==> src/rtl/ps2_pkg.sv <==
// ps2_pkg: shared PS/2 state encoding, command bytes and timing helper.
package ps2_pkg;
  typedef enum logic [2:0] {IDLE, INHIBIT, RTS, SEND, ACK, WAIT_IDLE, DONE, ERROR} ps2_state_t;
  localparam logic [7:0] PS2_CMD_SETLED = 8'hED;
  localparam logic [7:0] PS2_CMD_ENABLE = 8'hF4;
  localparam logic [7:0] PS2_CMD_RESET = 8'hFF;
  localparam logic [7:0] PS2_ACK = 8'hFA;
  function automatic longint max3(input longint a, input longint b, input longint c);
    return (a > b) ? ((a > c) ? a : c) : ((b > c) ? b : c);
  endfunction
endpackage

==> src/rtl/ps2_line_sync.sv <==
// ps2_line_sync: 2-flop synchroniser for the PS/2 clock and data pads plus a
// one-cycle strobe on each synchronised clock falling edge.
module ps2_line_sync (
  input  logic clk,
  input  logic reset,
  input  logic i_clk,
  input  logic i_dat,
  output logic o_clk,
  output logic o_dat,
  output logic o_fall
);
  logic [2:0] r_clk;
  logic [1:0] r_dat;
  always_ff @(posedge clk) begin
    if (reset) begin
      r_clk <= '1;
      r_dat <= '1;
    end else begin
      r_clk <= {r_clk[1:0], i_clk};
      r_dat <= {r_dat[0], i_dat};
    end
  end
  assign o_clk = r_clk[1];
  assign o_dat = r_dat[1];
  assign o_fall = r_clk[2] & ~r_clk[1];
endmodule

==> src/rtl/ps2_host_tx.sv <==
// ps2_host_tx: sends one command byte to a PS/2 device using the open-drain
// request-to-send sequence, reporting completion or timeout/no-ack.
module ps2_host_tx
  import ps2_pkg::*;
#(
  parameter int CLK_HZ = 50_000_000,
  parameter int INHIBIT_US = 120,
  parameter int START_TO_MS = 15,
  parameter int FRAME_TO_MS = 2
) (
  input  logic       clk,
  input  logic       reset,
  input  logic [7:0] tx_byte,
  input  logic       tx_start,
  output logic       tx_busy,
  output logic       tx_done,
  output logic       tx_error,
  input  logic       ps2_clk_in,
  input  logic       ps2_dat_in,
  output logic       ps2_clk_oe,
  output logic       ps2_dat_oe
);
  localparam longint INH_CYC = longint'(INHIBIT_US) * CLK_HZ / 1_000_000;
  localparam longint START_CYC = longint'(START_TO_MS) * CLK_HZ / 1000;
  localparam longint FRAME_CYC = longint'(FRAME_TO_MS) * CLK_HZ / 1000;
  localparam int CW = $clog2(max3(INH_CYC, START_CYC, FRAME_CYC) + 1);
  localparam logic [CW-1:0] INH_END = CW'(INH_CYC - 1);
  localparam logic [CW-1:0] START_END = CW'(START_CYC - 1);
  localparam logic [CW-1:0] FRAME_END = CW'(FRAME_CYC - 1);
  ps2_state_t r_state;
  logic [CW-1:0] r_cnt;
  logic [3:0] r_n;
  logic [8:0] r_shift;
  logic w_clk, w_dat, w_fall, w_err;
  ps2_line_sync u_sync (
    .clk   (clk),
    .reset (reset),
    .i_clk (ps2_clk_in),
    .i_dat (ps2_dat_in),
    .o_clk (w_clk),
    .o_dat (w_dat),
    .o_fall(w_fall)
  );
  // Frame window runs from the first fall to WAIT_IDLE exit, so the counter is
  // only cleared once the first fall is seen.
  assign w_err = (r_state == RTS && !w_fall && r_cnt == START_END)
    || ((r_state == SEND || r_state == ACK) && !w_fall && r_cnt == FRAME_END)
    || (r_state == ACK && w_fall && w_dat)
    || (r_state == WAIT_IDLE && !(w_clk && w_dat) && r_cnt == FRAME_END);
  always_ff @(posedge clk) begin
    if (reset) begin
      r_state <= IDLE;
      r_cnt <= '0;
      r_n <= '0;
      r_shift <= '0;
      tx_busy <= 1'b0;
      tx_done <= 1'b0;
      tx_error <= 1'b0;
      ps2_clk_oe <= 1'b0;
      ps2_dat_oe <= 1'b0;
    end else begin
      r_cnt <= r_cnt + CW'(1);
      case (r_state)
        IDLE: begin
          r_cnt <= '0;
          if (tx_start) begin
            r_shift <= {~^tx_byte, tx_byte};
            tx_busy <= 1'b1;
            ps2_clk_oe <= 1'b1;
            r_state <= INHIBIT;
          end
        end
        INHIBIT: if (r_cnt == INH_END) begin
          ps2_clk_oe <= 1'b0;
          ps2_dat_oe <= 1'b1;
          r_n <= '0;
          r_cnt <= '0;
          r_state <= RTS;
        end
        RTS, SEND: if (w_fall) begin
          r_n <= r_n + 4'd1;
          ps2_dat_oe <= (r_n == 4'd9) ? 1'b0 : ~r_shift[0];
          r_shift <= r_shift >> 1;
          if (r_state == RTS) r_cnt <= '0;
          r_state <= (r_n == 4'd9) ? ACK : SEND;
        end
        ACK: if (w_fall && !w_dat) begin
          r_n <= r_n + 4'd1;
          r_state <= WAIT_IDLE;
        end
        WAIT_IDLE: if (w_clk && w_dat) begin
          tx_done <= 1'b1;
          r_state <= DONE;
        end
        default: begin
          tx_done <= 1'b0;
          tx_error <= 1'b0;
          tx_busy <= 1'b0;
          r_state <= IDLE;
        end
      endcase
      if (w_err) begin
        r_state <= ERROR;
        tx_error <= 1'b1;
        ps2_clk_oe <= 1'b0;
        ps2_dat_oe <= 1'b0;
      end
    end
  end
endmodule

==> config.mk <==
export PLATFORM = ihp-sg13g2
export DESIGN_NAME = ps2_host_tx
export DESIGN_NICKNAME = d
export VERILOG_FILES = /design/src/rtl/ps2_pkg.sv /design/src/rtl/ps2_line_sync.sv /design/src/rtl/ps2_host_tx.sv
export SDC_FILE = /design/constraint.sdc
export NUM_CORES = 1
export LEC_CHECK = 0
export ABC_AREA = 1
export BUFFER_PORTS_ARGS = -buffer_cell sg13g2_buf_2
export CAP_MARGIN = 30
export CORE_ASPECT_RATIO = 1.1
export CORE_MARGIN = 18
export CORE_UTILIZATION = 35
export CTS_CLUSTER_DIAMETER = 80
export DETAILED_ROUTE_END_ITERATION = 10
export MAX_ROUTING_LAYER = Metal4
export PLACE_DENSITY_LB_ADDON = 0.25
export SLEW_MARGIN = 20
export SYNTH_ARGS = -nofsm -noshare
export SYNTH_HDL_FRONTEND = slang
export SYNTH_SLANG_ARGS = --single-unit
==> constraint.sdc <==
create_clock -name clk -period 1.55 [get_ports clk]
set_clock_uncertainty 0.15 [all_clocks]
set_input_delay 0.2325 -clock clk [delete_from_list [all_inputs] [get_ports clk]]
set_output_delay 0.2325 -clock clk [all_outputs]
set_load 0.005 [all_outputs]
Word level (Yosys, flattened, before mapping)

Cells that the tools add are included.

Add/subtract/negate cells: 2
Eq/ne operators: 20
Muxes and demuxes: 31
Bitwise gates (word level): 5
Reductions and logical operators: 35

Operator list:

| kind                                                  | number |
|---|---|
| 2-to-1 mux 20 bit                                     | 3 |
| one-hot mux 20 bit (3 select lines)                   | 1 |
| 2-to-1 mux 3 bit                                      | 7 |
| adder 20 x 1 -> 20 bit, second input constant         | 1 |
| == test 20 x 13 -> 1 bit, second input constant       | 1 |
| == test 20 x 17 -> 1 bit, second input constant       | 1 |
| == test 20 bit, second input constant                 | 1 |
| 2-to-1 mux 9 bit                                      | 2 |
| one-hot mux 9 bit (2 select lines)                    | 1 |
| one-hot mux 3 bit (5 select lines)                    | 1 |
| 2-to-1 mux 4 bit                                      | 3 |
| one-hot mux 4 bit (3 select lines)                    | 1 |
| logical AND 1 bit                                     | 10 |
| OR reduction 5 bit                                    | 2 |
| inequality test 3 bit, second input constant          | 3 |
| AND reduction 3 bit                                   | 3 |
| 2-to-1 mux 1 bit                                      | 8 |
| one-hot mux 1 bit (2 select lines)                    | 4 |
| XNOR reduction 8 bit                                  | 1 |
| == test 3 x 2 -> 1 bit, second input constant         | 2 |
| == test 3 bit, second input constant                  | 2 |
| inequality test 2 x 1 -> 1 bit, second input constant | 3 |
| inequality test 2 bit, second input constant          | 3 |
| inequality test 3 x 2 -> 1 bit, second input constant | 2 |
| other kinds (15)                                      | 27 |

Bits in registers: 46
Output and inout port bits: 5

Logic depth before layout (Yosys ltp)

Gate-level depths: netlist of the first run.

Word-level depth: 10
Mapped depth: 13

Hierarchy

Synthesis of the first run repeated with hierarchy kept, for this count alone.

Cell total of the unflattened synthesis: 309
Area total of the unflattened synthesis: 4425.3 sq um

Modules (own cells, without submodules):

| module        | instances | cells each | area an instance (sq um) | sequential area each (sq um) |
|---|---|---|---|---|
| ps2_host_tx   | 1         | 290        | 4058.8                   | 2008.5 |
| ps2_line_sync | 1         | 19         | 366.5                    | 244.9 |

Least setup slack after synthesis of the first run

Ideal clock, no wire load.

Kind: register -> register
From: register r_cnt[0]
To: register r_cnt[19]
Library setup time: 0.120 ns
Arrival time: 1.438 ns
Path slack: -0.158 ns
Cell stages (with the launch flop): 12
Period minus slack after synthesis: 1.708 ns
Path through: dfrbpq_1 nand2_2 nor3_2 nand4_1 nor3_2 nand3_1 nor3_2 nand3_1 nor3_2 nand2_2 nand2_2 nor2b_2

Longest elaborated chain between the ends: 4
Elaborated cells between the ends (all ways): 6
Classes of those cells: add/sub (1); eq/ne (1); mux (4)

RTL lines:

| item                                    | line              | RTL |
|---|---|---|
| from (decl)                             | ps2_host_tx.sv:31 | `logic [CW-1:0] r_cnt;` |
| from (signal assigned)                  | ps2_host_tx.sv:62 | `r_cnt <= r_cnt + CW'(1);` |
| adder 20 x 1 -> 20 bit                  | ps2_host_tx.sv:62 |  |
| 2-to-1 mux 20 bit                       | ps2_host_tx.sv:84 | `if (r_state == RTS) r_cnt <= '0;` |
| 2-to-1 mux 20 bit                       | ps2_host_tx.sv:80 | `RTS, SEND: if (w_fall) begin` |
| one-hot mux 20 bit (3 select lines) (*) | ps2_host_tx.sv:63 | `case (r_state)` |

Mark *: on every way between the ends. The rest lies on a longest branch, timed or not.
A chain may end at the register's enable or synchronous reset.

Final worst setup path of the first run

From: register r_cnt[2]
To: register r_cnt[2]

The elaborated chain is that of the path after synthesis.

==> results.env, run 1 <==
SETUP_WS_FINAL_NS=-0.222
SYNTH_AREA_PER_INST_SQ_UM=14.6
ROUTE.DETAILED.WL_PER_INST_MICRONS=18.1
CTS.HTREE.LEVELS=3
GRT_MAX_DEGREE=9
POST_DRT_VIA_CELL_RATIO=5.15
SYNTH.FF_LATCH_COUNT=46
WORST_SKEW_PAIR.LATE_LATENCY_NS=0.24
GRT_PASS1_WL_MICRONS=12800
MULTIINPUTGATEAREA_SQ_UM=1980
CRITICAL_PATH_PEAK_FANOUT=2
SYNTHTOLAYOUTAREAGROWTH_PCT=33.3
POWER.SHARE.CLOCK_PCT=15.8
ROUTE.VIAS.TOTAL=2322
TIMING.FINAL.HOLD_VIOLATIONS=0
CP-END-KIND='flop'
ANT_NETS=0
DIEHEIGHT_MICRONS=153
FINAL_LAYOUT_SIZE_SUFFIX_GT1_SHARE_PCT=20.4
DRT_WL_TOTAL_MICRONS=8160
SYNTHESIS.YOSYS.WARNINGS=1
R2R.WORST_PATH.CELLS=19
FIN_CELLS=451
MAX_FANOUT_VIOLATION_COUNT=0
POST-DP-HPWL_MICRONS=5610
CRIT-REG2REG-LAUNCH='r_cnt[2]'
STARTPOINT_TYPES='flop'
BOUNDARYPINS=18
WORST-SLEW-PIN-TRANSITION_NS=0.239
CORE-AREA_SQ_UM=12000
TIMING.MAX_CAP.VIOLATIONS=0
GROUTE.USAGE.OVERALL_PCT=7.09
CRITICAL_PATH_CLASS='flop to flop'
POWER.IR.VDD_WORST_V=0.00732
GRT_ANTENNA_BEFORE_REPAIR=0
POWER_mW=3.32
CP_DATA_REQUIRED_TIME_NS=1.50
CRIT_END='r_cnt[2]'
DR.PASS1.ITERS=4
LAYOUT.NETS=459
VIOLATIONS_IN_THE_FINAL_REPORTS='setup timing'
FLOORPLAN_ROW_COUNT=30
SYNTH_SEQUENTIAL_AREA_RATIO_PCT=51.8
CRIT_START='r_cnt[2]'
P_SW_SHARE_PCT=26.0
DIE_WIDTH_MICRONS=142
WORST_REG2REG_SETUP_SLACK_NS=-0.22
SYNTH_AREA_SQ_UM=4350
SYNTH_CELL_TYPES=24
DOMINANTREGCELLSYNTH='sg13g2_dfrbpq_1'
FMAX_GHz=0.564
START_UTIL_PCT=36.3
GRT_OVERFLOW=0
CELL_INTERNAL_PWR_mW=2.45
GRT_SETUP_UNREPAIRED='yes'
LAYOUT.CELLS.MOST_COMMON='sg13g2_buf_1'
NWELLTAPS=0
RUN_STATUS='finished with violations'
MIN_PATH_TYPE='input port to flop'
PERIOD_SHARE_PCT=114
P_PER_AREA_nW_PER_UM2=572
ROUTABILITYCONGESTION=0.609
PLACED_CELLS_INCL_TAPS=395
CRITPATHARRIVALTIME_NS=1.72
REMAINING_DESIGN_RULE_VIOLATION_COUNT=0
CTS_ROOT_BUFFER='sg13g2_buf_4'
DIE_AREA_SQ_UM=21800
N_FILL_CELL=730
NUMCTSBUFFERS=9
REGAREA_SQ_UM=2270
R2R_END='r_cnt[2]'
CTS_TREE='built'
NETSWITCHINGPOWER_mW=0.863
LAYOUT_COMMON_CELLS='sg13g2_buf_1, sg13g2_tiehi, sg13g2_dfrbpq_1, sg13g2_inv_1'
SYNTHESIS.INSTANCES=297
MAXIMUM_BUFFER_DEPTH_OF_THE_CLOCK_TREE=2
LAYOUT_MIN_CYCLE_TIME_NS=1.77
SHARE_SEQ_OF_TOTAL_POWER_PCT=57.6
SLEW_VIOLATIONS=0
ANTENNA_CELLS_INSERTED=0
PLACEMENT.IO_BUFFERS=17
DETAIL_ROUTE.ITER0.VIOLATIONS=116
SETUP_VIOL=7
PWR-SHARE-COMB_PCT=26.6
SLEW_HEADROOM_PCT=90.5
LEAK_PWR_nW=406
FIRST_GLOBAL_VIAS=2308
CTS.SINK_COUNT=46
WORST_SETUP_HOLD_PATH_CLK_SLEW_NS=0.04
-- registers in the layout (all words and copies together) (netlist names) --
signal / cells
r_cnt: 20
r_shift: 9
r_n: 4
r_state: 3
u_sync.r_clk: 3
u_sync.r_dat: 2
ps2_clk_oe: 1
ps2_dat_oe: 1
tx_busy: 1
tx_done: 1
tx_error: 1
-- worst min-delay path by stage --
stage / start / endpoint / slack [ns] / depth (start not counted)
detailed placement: u_sync.r_clk[0] / u_sync.r_clk[1] / 0.11 / 1
global placement: u_sync.r_dat[0] / u_sync.r_dat[1] / 0.11 / 1
finish: reset / tx_error / 0.03 / 2
CTS: reset / tx_error / 0.02 / 2
floorplan: r_cnt[0] / r_cnt[0] / 0.1 / 1
global route: reset / tx_busy / 0.01 / 2
-- final cells by class --
cell class	instances	area share (%)
inverters	41	4.16
tie cells	46	5.76
clock buffers	14	2.88
repair buffers	98	13.7
flip-flops and latches	46	39.1
multi-input cells	204	34.1
clock inverters	2	0.188
-- repair_timing --
| action | in CTS | in global routing |
|---|---|---|
| hold buffers | 2 | 0 |
| endpoints found under the setup margin | 3 | 25 |
| hold endpoints to repair | 2 | 0 |
| setup buffers | 28 | 26 |
| pin swaps | 2 | 15 |
| resized for setup | 7 | 50 |
-- cell usage after synthesis, types with 6 or more instances --
master / count / share of area, %
sg13g2_nor4_1: 6 / 1.5
sg13g2_nor3_1: 21 / 4.4
sg13g2_nand4_1: 8 / 2.0
sg13g2_o21ai_1: 19 / 4.0
sg13g2_nor2b_1: 10 / 2.1
sg13g2_dfrbpq_1: 46 / 52
sg13g2_inv_1: 41 / 5.1
sg13g2_a21oi_1: 30 / 6.3
sg13g2_nor2_1: 38 / 6.3
sg13g2_nand3_1: 9 / 1.9
sg13g2_nand2_1: 35 / 5.8
-- metrics by stage --
| step | utilization (%) | area [sq um] | TNS [ns] | worst slack, ns | hold WS (ns) |
|---|---|---|---|---|---|
| final | 48.4 | 5800 | -0.679 | -0.222 | 0.0333 |
| after global routing | 48.4 | 5800 | -2.07 | -0.318 | 0.00985 |
| after CTS | 46.3 | 5540 | -0.138 | -0.0374 | 0.0204 |
| after detailed placement | 42.6 | 5100 | -0.0741 | -0.0518 | 0.109 |
| after global placement | 42.6 | 5100 | 0 | 0.00867 | 0.107 |
| after floorplan | - | 4680 | -0.362 | -0.151 | 0.0970 |
-- power groups by stage --
stage	clock network [mW]	registers [mW]	logic, mW
floorplan	0	1.91	0.521
global placement	0	1.92	0.765
detailed placement	0	1.92	0.773
CTS	0.545	1.90	0.780
global route	0.599	1.92	0.990
finish	0.525	1.91	0.881
-- routing by layer --
layer	vias up	part of all wire, %	global-route usage [%]	wire length (microns)
Metal1	1274	-	-	-
Metal2	1011	56	12.9	4540
Metal3	37	42	8.09	3400
Metal4	0	2.7	0.0625	222
Metal5	-	0	-	0
-- worst max-delay path: stages (launching register included) --
cell,delay (ns)
sg13g2_dfrbpq_2,0.19
sg13g2_buf_1,0.07
sg13g2_buf_1,0.06
sg13g2_buf_1,0.06
sg13g2_buf_1,0.07
sg13g2_buf_1,0.07
sg13g2_buf_1,0.07
sg13g2_buf_1,0.07
sg13g2_buf_1,0.07
sg13g2_buf_1,0.08
sg13g2_buf_1,0.08
sg13g2_buf_1,0.07
sg13g2_buf_1,0.06
sg13g2_buf_1,0.06
sg13g2_buf_1,0.07
sg13g2_buf_1,0.07
sg13g2_buf_1,0.07
sg13g2_buf_1,0.07
sg13g2_nor2_1,0.05
sg13g2_nor3_2,0.08
-- kinds of logic after synthesis --
kind of cell	after synthesis	share of synthesized area, %
other cells	1	0.167
compound gates	50	10.5
simple gates	147	29.3
buf+inv	46	5.96
flops	46	51.8
xor+xnor	7	2.34
(Power assumes the default switching activity.)
==> run 2, diff against run 1 <==
- HOLD_SLACK_MARGIN: unset -> 0.08
==> run 2 against run 1 <==
Compared with the run above: the flow still finishes with violations (setup timing); clock power hardly changed; cell area is 2.5% higher; combinational power is 2% higher; routed wire length is 1.2% higher; sequential share of layout area is 0.97 points lower; clock-buffer cell count stayed put; via count is 1.1% higher; power is 0.48% higher; non-clock buffer count is 9 higher; final cell count is 2.0% higher.
==> results.env, run 2 (synthesis gave the netlist of run 1 again) <==
DRT_WL_TOTAL_MICRONS=8260
FIN_SETUP_TNS_NS=-0.680
PERIOD_SHARE_PCT=114
WORST-SLEW-PIN-TRANSITION_NS=0.240
DIEHEIGHT_MICRONS=153
START_UTIL_PCT=36.3
WORST_SETUP_HOLD_PATH_CLK_SLEW_NS=0.04
MAXIMUM_BUFFER_DEPTH_OF_THE_CLOCK_TREE=2
CTS_ROOT_BUFFER='sg13g2_buf_4'
WORST_SKEW_PAIR.LATE_LATENCY_NS=0.24
CELL_INTERNAL_PWR_mW=2.46
METAL3_WIRE_LENGTH_MICRONS=3360
VIOLATIONS_IN_THE_FINAL_REPORTS='setup timing'
SLEW_HEADROOM_PCT=90.4
NUMCTSBUFFERS=9
CTS.HTREE.LEVELS=3
ROUTE.VIAS.TOTAL=2347
GRT_OVERFLOW=0
RUN_STATUS='finished with violations'
ANT_NETS=0
GRT_MAX_DEGREE=9
SHARE_SEQ_OF_TOTAL_POWER_PCT=57.3
NETSWITCHINGPOWER_mW=0.867
GRT_ANTENNA_BEFORE_REPAIR=0
FLOORPLAN_ROW_COUNT=30
LAYOUT_MIN_CYCLE_TIME_NS=1.77
POST-DP-HPWL_MICRONS=5610
SYNTHTOLAYOUTAREAGROWTH_PCT=36.7
DIE_AREA_SQ_UM=21800
PLACED_CELLS_INCL_TAPS=395
CP_DATA_REQUIRED_TIME_NS=1.50
POWER.IR.VDD_WORST_V=0.00535
HOLD_PATH_STARTPOINT='u_sync.r_dat[0]'
TIMING.FINAL.HOLD_VIOLATIONS=0
CTS.SINK_COUNT=46
SLEW_VIOLATIONS=0
MIN_PATH_CELLS=1
P_SW_SHARE_PCT=26.0
POWER_mW=3.33
PLACEMENT.IO_BUFFERS=17
GROUTE.USAGE.OVERALL_PCT=7.24
CRITICAL_PATH_PEAK_FANOUT=2
CRIT-REG2REG-LAUNCH='r_cnt[2]'
TIMING.MAX_CAP.VIOLATIONS=0
CTS_TREE='built'
FINAL_LAYOUT_SIZE_SUFFIX_GT1_SHARE_PCT=20.0
REMAINING_DESIGN_RULE_VIOLATION_COUNT=0
SETUP_WS_FINAL_NS=-0.219
FINALCOREUTILIZATION_PCT=49.7
DP_WORST_SETUP_SLACK_NS=-0.0518
MIN_PATH_TYPE='flop to flop'
LARGEST_REGISTER_FF_COUNT=20
CORE-AREA_SQ_UM=12000
METAL4ROUTEDLENGTH_MICRONS=162
FIRST_GLOBAL_VIAS=2335
FIN_CELLS=460
GRT_SETUP_UNREPAIRED='yes'
CRITPATHARRIVALTIME_NS=1.72
DR.PASS1.ITERS=4
STARTPOINT_TYPES='flop'
CRITICAL_PATH_CLASS='flop to flop'
R2R.WORST_PATH.CELLS=19
CRIT_START='r_cnt[2]'
ROUTABILITYCONGESTION=0.609
LAYOUT_COMMON_CELLS='sg13g2_buf_1, sg13g2_tiehi, sg13g2_dfrbpq_1, sg13g2_inv_1'
FMAX_GHz=0.565
BOUNDARYPINS=18
GRT_PASS1_WL_MICRONS=13100
LAYOUT.NETS=468
SETUP_VIOL=7
POST_DRT_VIA_CELL_RATIO=5.10
DIE_WIDTH_MICRONS=142
ANTENNA_CELLS_INSERTED=0
CP-END-KIND='flop'
NWELLTAPS=0
LARGEST_REGISTERS_IN_THE_FINAL_LAYOUT='r_cnt: 20 flops, r_shift: 9 flops, r_n: 4 flops'
POWER.SHARE.CLOCK_PCT=15.8
ROUTE.DETAILED.WL_PER_INST_MICRONS=18.0
LAYOUT.CELLS.MOST_COMMON='sg13g2_buf_1'
MAX_FANOUT_VIOLATION_COUNT=0
LEAK_PWR_nW=400
PWR-SHARE-COMB_PCT=26.9
WL_METAL2_MICRONS=4740
P_PER_AREA_nW_PER_UM2=560
DETAIL_ROUTE.ITER0.VIOLATIONS=150
REGMOSTFLOPS='r_cnt'
==> run 2: changes by cell type in the layout (fill, tap and decap cells not counted) <==
cell | previous run | this run
sg13g2_dlygate4sd3_1 | 2 | 11
==> run 2: cell type report <==
class / count / area, sq um
Fill cell: 719 / 6030
Sequential cell: 46 / 2270
Tie cell: 46 / 334
Multi-Input combinational cell: 204 / 1980
Timing Repair Buffer: 107 / 943
Inverter: 41 / 241
Clock buffer: 14 / 167
Clock inverter: 2 / 10.9
==> run 2: power by group through the flow <==
stage | clock network (mW) | registers [mW] | logic, mW
after floorplan | 0 | 1.91 | 0.521
after global placement | 0 | 1.92 | 0.765
after detailed placement | 0 | 1.92 | 0.773
after CTS | 0.545 | 1.90 | 0.794
after global routing | 0.599 | 1.92 | 1.01
final | 0.525 | 1.91 | 0.897
==> run 2: per-layer routing <==
metal   global-route usage [%]  share of wire, %  vias up
Metal1                       -                 -     1293
Metal2                    13.4                57     1018
Metal3                    8.09                41       36
Metal4                  0.0625               2.0        0
Metal5                       -                 0        -
==> run 2: worst paths after layout <==
path | slack, ns | to
worst min-delay path | 0.12 | u_sync.r_dat[1]
worst max register to register | -0.22 | r_cnt[2]
worst min register to register | 0.12 | u_sync.r_dat[1]
worst max-delay path | -0.22 | r_cnt[2]
==> run 2: metrics by stage <==
step | instance area (sq um) | hold slack (ns)
2_1_floorplan | 4680 | 0.0970
3_3_place_gp | 5100 | 0.107
3_5_place_dp | 5100 | 0.109
4_1_cts | 5690 | 0.122
5_1_grt | 5950 | 0.140
6_report | 5950 | 0.119
==> run 2: critical path, cell delays in order, from the launching register on <==
cell and delay (ns):
sg13g2_dfrbpq_2 0.20, sg13g2_buf_1 0.07, sg13g2_buf_1 0.06, sg13g2_buf_1 0.06, sg13g2_buf_1 0.07, sg13g2_buf_1 0.07
sg13g2_buf_1 0.07, sg13g2_buf_1 0.07, sg13g2_buf_1 0.07, sg13g2_buf_1 0.08, sg13g2_buf_1 0.08, sg13g2_buf_1 0.07
sg13g2_buf_1 0.06, sg13g2_buf_1 0.06, sg13g2_buf_1 0.07, sg13g2_buf_1 0.07, sg13g2_buf_1 0.07, sg13g2_buf_1 0.07
sg13g2_nor2_1 0.05, sg13g2_nor3_2 0.08
==> run 2: repair_timing <==
item                                   in CTS  in global routing
endpoints found under the hold margin      14                  0
setup endpoints to repair                   3                 25
pin swaps                                   2                 15
setup buffers                              28                 26
resized for setup                           7                 50
hold buffers                               11                  0
==> run 3, diff against run 2 <==
- clock period: 1.55 -> 1.61 ns (I/O delays scaled with it)
==> run 3 against run 2 <==
Compared with the run above: the run still ends with setup timing unresolved; register-to-register slack better by 0.19 ns; core utilization down 3.8 points; routed wire length down 14%; highest routed layer unchanged; first-iteration DRC count fell by 47%; clock power decreased by 4.6%; die area is the same; largest power group unchanged; clock-buffer cell count stayed put.
==> results.env, run 3 (synthesis gave the netlist of run 1 again) <==
RUN_STATUS='finished with violations'
VIOLATIONS_IN_THE_FINAL_REPORTS='setup timing'
WORST-SLEW-PIN-TRANSITION_NS=0.220
MULTIINPUTGATEAREA_SQ_UM=1890
DIEHEIGHT_MICRONS=153
POST_DRT_VIA_CELL_RATIO=5.16
GRT_SETUP_UNREPAIRED='yes'
REMAINING_DESIGN_RULE_VIOLATION_COUNT=0
CP_DATA_REQUIRED_TIME_NS=1.58
LEAK_PWR_nW=424
LAYOUT.NETS=422
NUMCTSBUFFERS=9
NWELLTAPS=0
MAX_STAGE_DELAY_NS=0.19
DIE_WIDTH_MICRONS=142
MAXIMUM_BUFFER_DEPTH_OF_THE_CLOCK_TREE=2
FINAL_LAYOUT_SIZE_SUFFIX_GT1_SHARE_PCT=15.2
CRITPATHARRIVALTIME_NS=1.61
POST-DP-HPWL_MICRONS=5540
STANDARD_CELL_WITH_THE_MAXIMUM_STAGE_DELAY_ON_THE_CRITICAL_PATH='sg13g2_dfrbpq_2'
N_FILL_CELL=745
CORE-AREA_SQ_UM=12000
CP-END-KIND='flop'
SETUP_WS_FINAL_NS=-0.0336
WORST_SETUP_HOLD_PATH_CLK_SLEW_NS=0.05
FLOORPLAN_ROW_COUNT=30
REGAREA_SQ_UM=2260
LAYOUT_MIN_CYCLE_TIME_NS=1.64
SETUP_VIOL=1
CRITICAL_PATH_BUF_INV_COUNT=1
CTS.HTREE.LEVELS=3
ROUTE.DETAILED.WL_PER_INST_MICRONS=17.2
CRITICAL_PATH_CLASS='flop to flop'
SYNTHTOLAYOUTAREAGROWTH_PCT=26.2
GRT_PASS1_WL_MICRONS=12100
FINAL.HOLD.WORST_SLACK_NS=0.0951
TIMING.FINAL.HOLD_VIOLATIONS=0
LAYOUT.CELLS.MOST_COMMON='sg13g2_tiehi'
ROUTABILITYCONGESTION=0.616
BOUNDARYPINS=18
LAYOUT_COMMON_CELLS='sg13g2_tiehi, sg13g2_dfrbpq_1, sg13g2_inv_1, sg13g2_buf_1, sg13g2_nor2_1'
POWER_mW=3.13
PLACEMENT.IO_BUFFERS=17
START_UTIL_PCT=36.3
GRT_OVERFLOW=0
P_PER_AREA_nW_PER_UM2=570
DRT_WL_TOTAL_MICRONS=7120
ROUTE.VIAS.TOTAL=2138
CTS_TREE='built'
CRITICAL-PATH-TOP-DELAY-FAMILY='simple AND/OR/NAND/NOR gates'
CTS_ROOT_BUFFER='sg13g2_buf_4'
CRITICAL_PATH_MOST_COMMON_CELL='sg13g2_nor3_2'
FIN_SETUP_TNS_NS=-0.0336
LARGEST_REGISTER_FF_COUNT=20
PERIOD_SHARE_PCT=102
MIN_PATH_TYPE='input port to flop'
DR.PASS1.ITERS=4
POWER.IR.VDD_WORST_V=0.00453
FMAX_GHz=0.608
DETAIL_ROUTE.ITER0.VIOLATIONS=79
DIE_AREA_SQ_UM=21800
SLEW_HEADROOM_PCT=91.2
REGMOSTFLOPS='r_cnt'
LARGEST_REGISTERS_IN_THE_FINAL_LAYOUT='r_cnt: 20 flops, r_shift: 9 flops, r_n: 4 flops'
ANT_NETS=0
SLEW_VIOLATIONS=0
GRT_ANTENNA_BEFORE_REPAIR=0
TIMING.MAX_CAP.VIOLATIONS=0
GROUTE.USAGE.OVERALL_PCT=6.75
FIRST_GLOBAL_VIAS=2191
ANTENNA_CELLS_INSERTED=0
CRITICAL_PATH_PEAK_FANOUT=4
STARTPOINT_TYPES='flop'
WORST_SKEW_PAIR.LATE_LATENCY_NS=0.24
MAX_FANOUT_VIOLATION_COUNT=0
CP_CELL_SEQUENCE='nand2_2 -> nor3_2 -> nand4_1 -> nor3_2 -> nand3_1 -> buf_4 -> nor3_2 -> nand3_1 -> nor3_2 -> nand2_2 -> nand2_2 -> nor2b_2'
GRT_MAX_DEGREE=9
FINALCOREUTILIZATION_PCT=45.9
CTS.SINK_COUNT=46
run 3: where the power goes:
part / switching (mW) / internal (mW)
Combinational: 0.459 / 0.334
Clock: 0.257 / 0.244
Sequential: 0.0617 / 1.78
run 3: metrics by stage:
| stage | worst slack [ns] | area [sq um] | std cells |
|---|---|---|---|
| after global routing | -0.186 | 5490 | 414 |
| after global placement | -0.00577 | 5020 | 382 |
| after CTS | -0.0399 | 5370 | 409 |
| final | -0.0336 | 5490 | 414 |
| after floorplan | -0.0912 | 4680 | 342 |
| after detailed placement | -0.0273 | 5020 | 382 |
run 3: worst paths after layout:
| path | start | end | slack [ns] | cells after the start |
|---|---|---|---|---|
| hold reg to reg | u_sync.r_dat[0] | u_sync.r_dat[1] | 0.12 | 1 |
| setup reg to reg | r_cnt[1] | r_cnt[19] | -0.03 | 12 |
| setup / recovery | r_cnt[1] | r_cnt[19] | -0.03 | 12 |
| hold / removal | tx_byte[2] | r_shift[2] | 0.1 | 3 |
run 3: worst min-delay path, delay by kind of cell:
kind / cells / cell delay (ns)
compound gates: 2 / 0.15
buf+inv: 1 / 0.06
run 3: layout make-up:
cell class	count	share of cell area, %
timing repair buffer	61	10.8
multi-input combinational	204	34.5
sequential	46	41.2
tie	46	6.08
clock buffer	14	3.04
inverter	41	4.29
clock inverter	2	0.198
run 3: timing repair:
action                                  in CTS  in global routing
hold buffers                                10                  0
setup buffers                                1                  5
endpoints found under the setup margin       3                 20
endpoints found under the hold margin       13                  0
gates cloned                                 0                  0
gates resized for setup                      1                 22
pin swaps                                    1                  3
run 3: metal layers:
metal	wire (microns)	up-vias	track usage [%]
Metal2	3910	899	12.3
Metal1	-	1194	-
Metal5	0	-	-
Metal4	227	0	0.0417
Metal3	2980	45	7.69
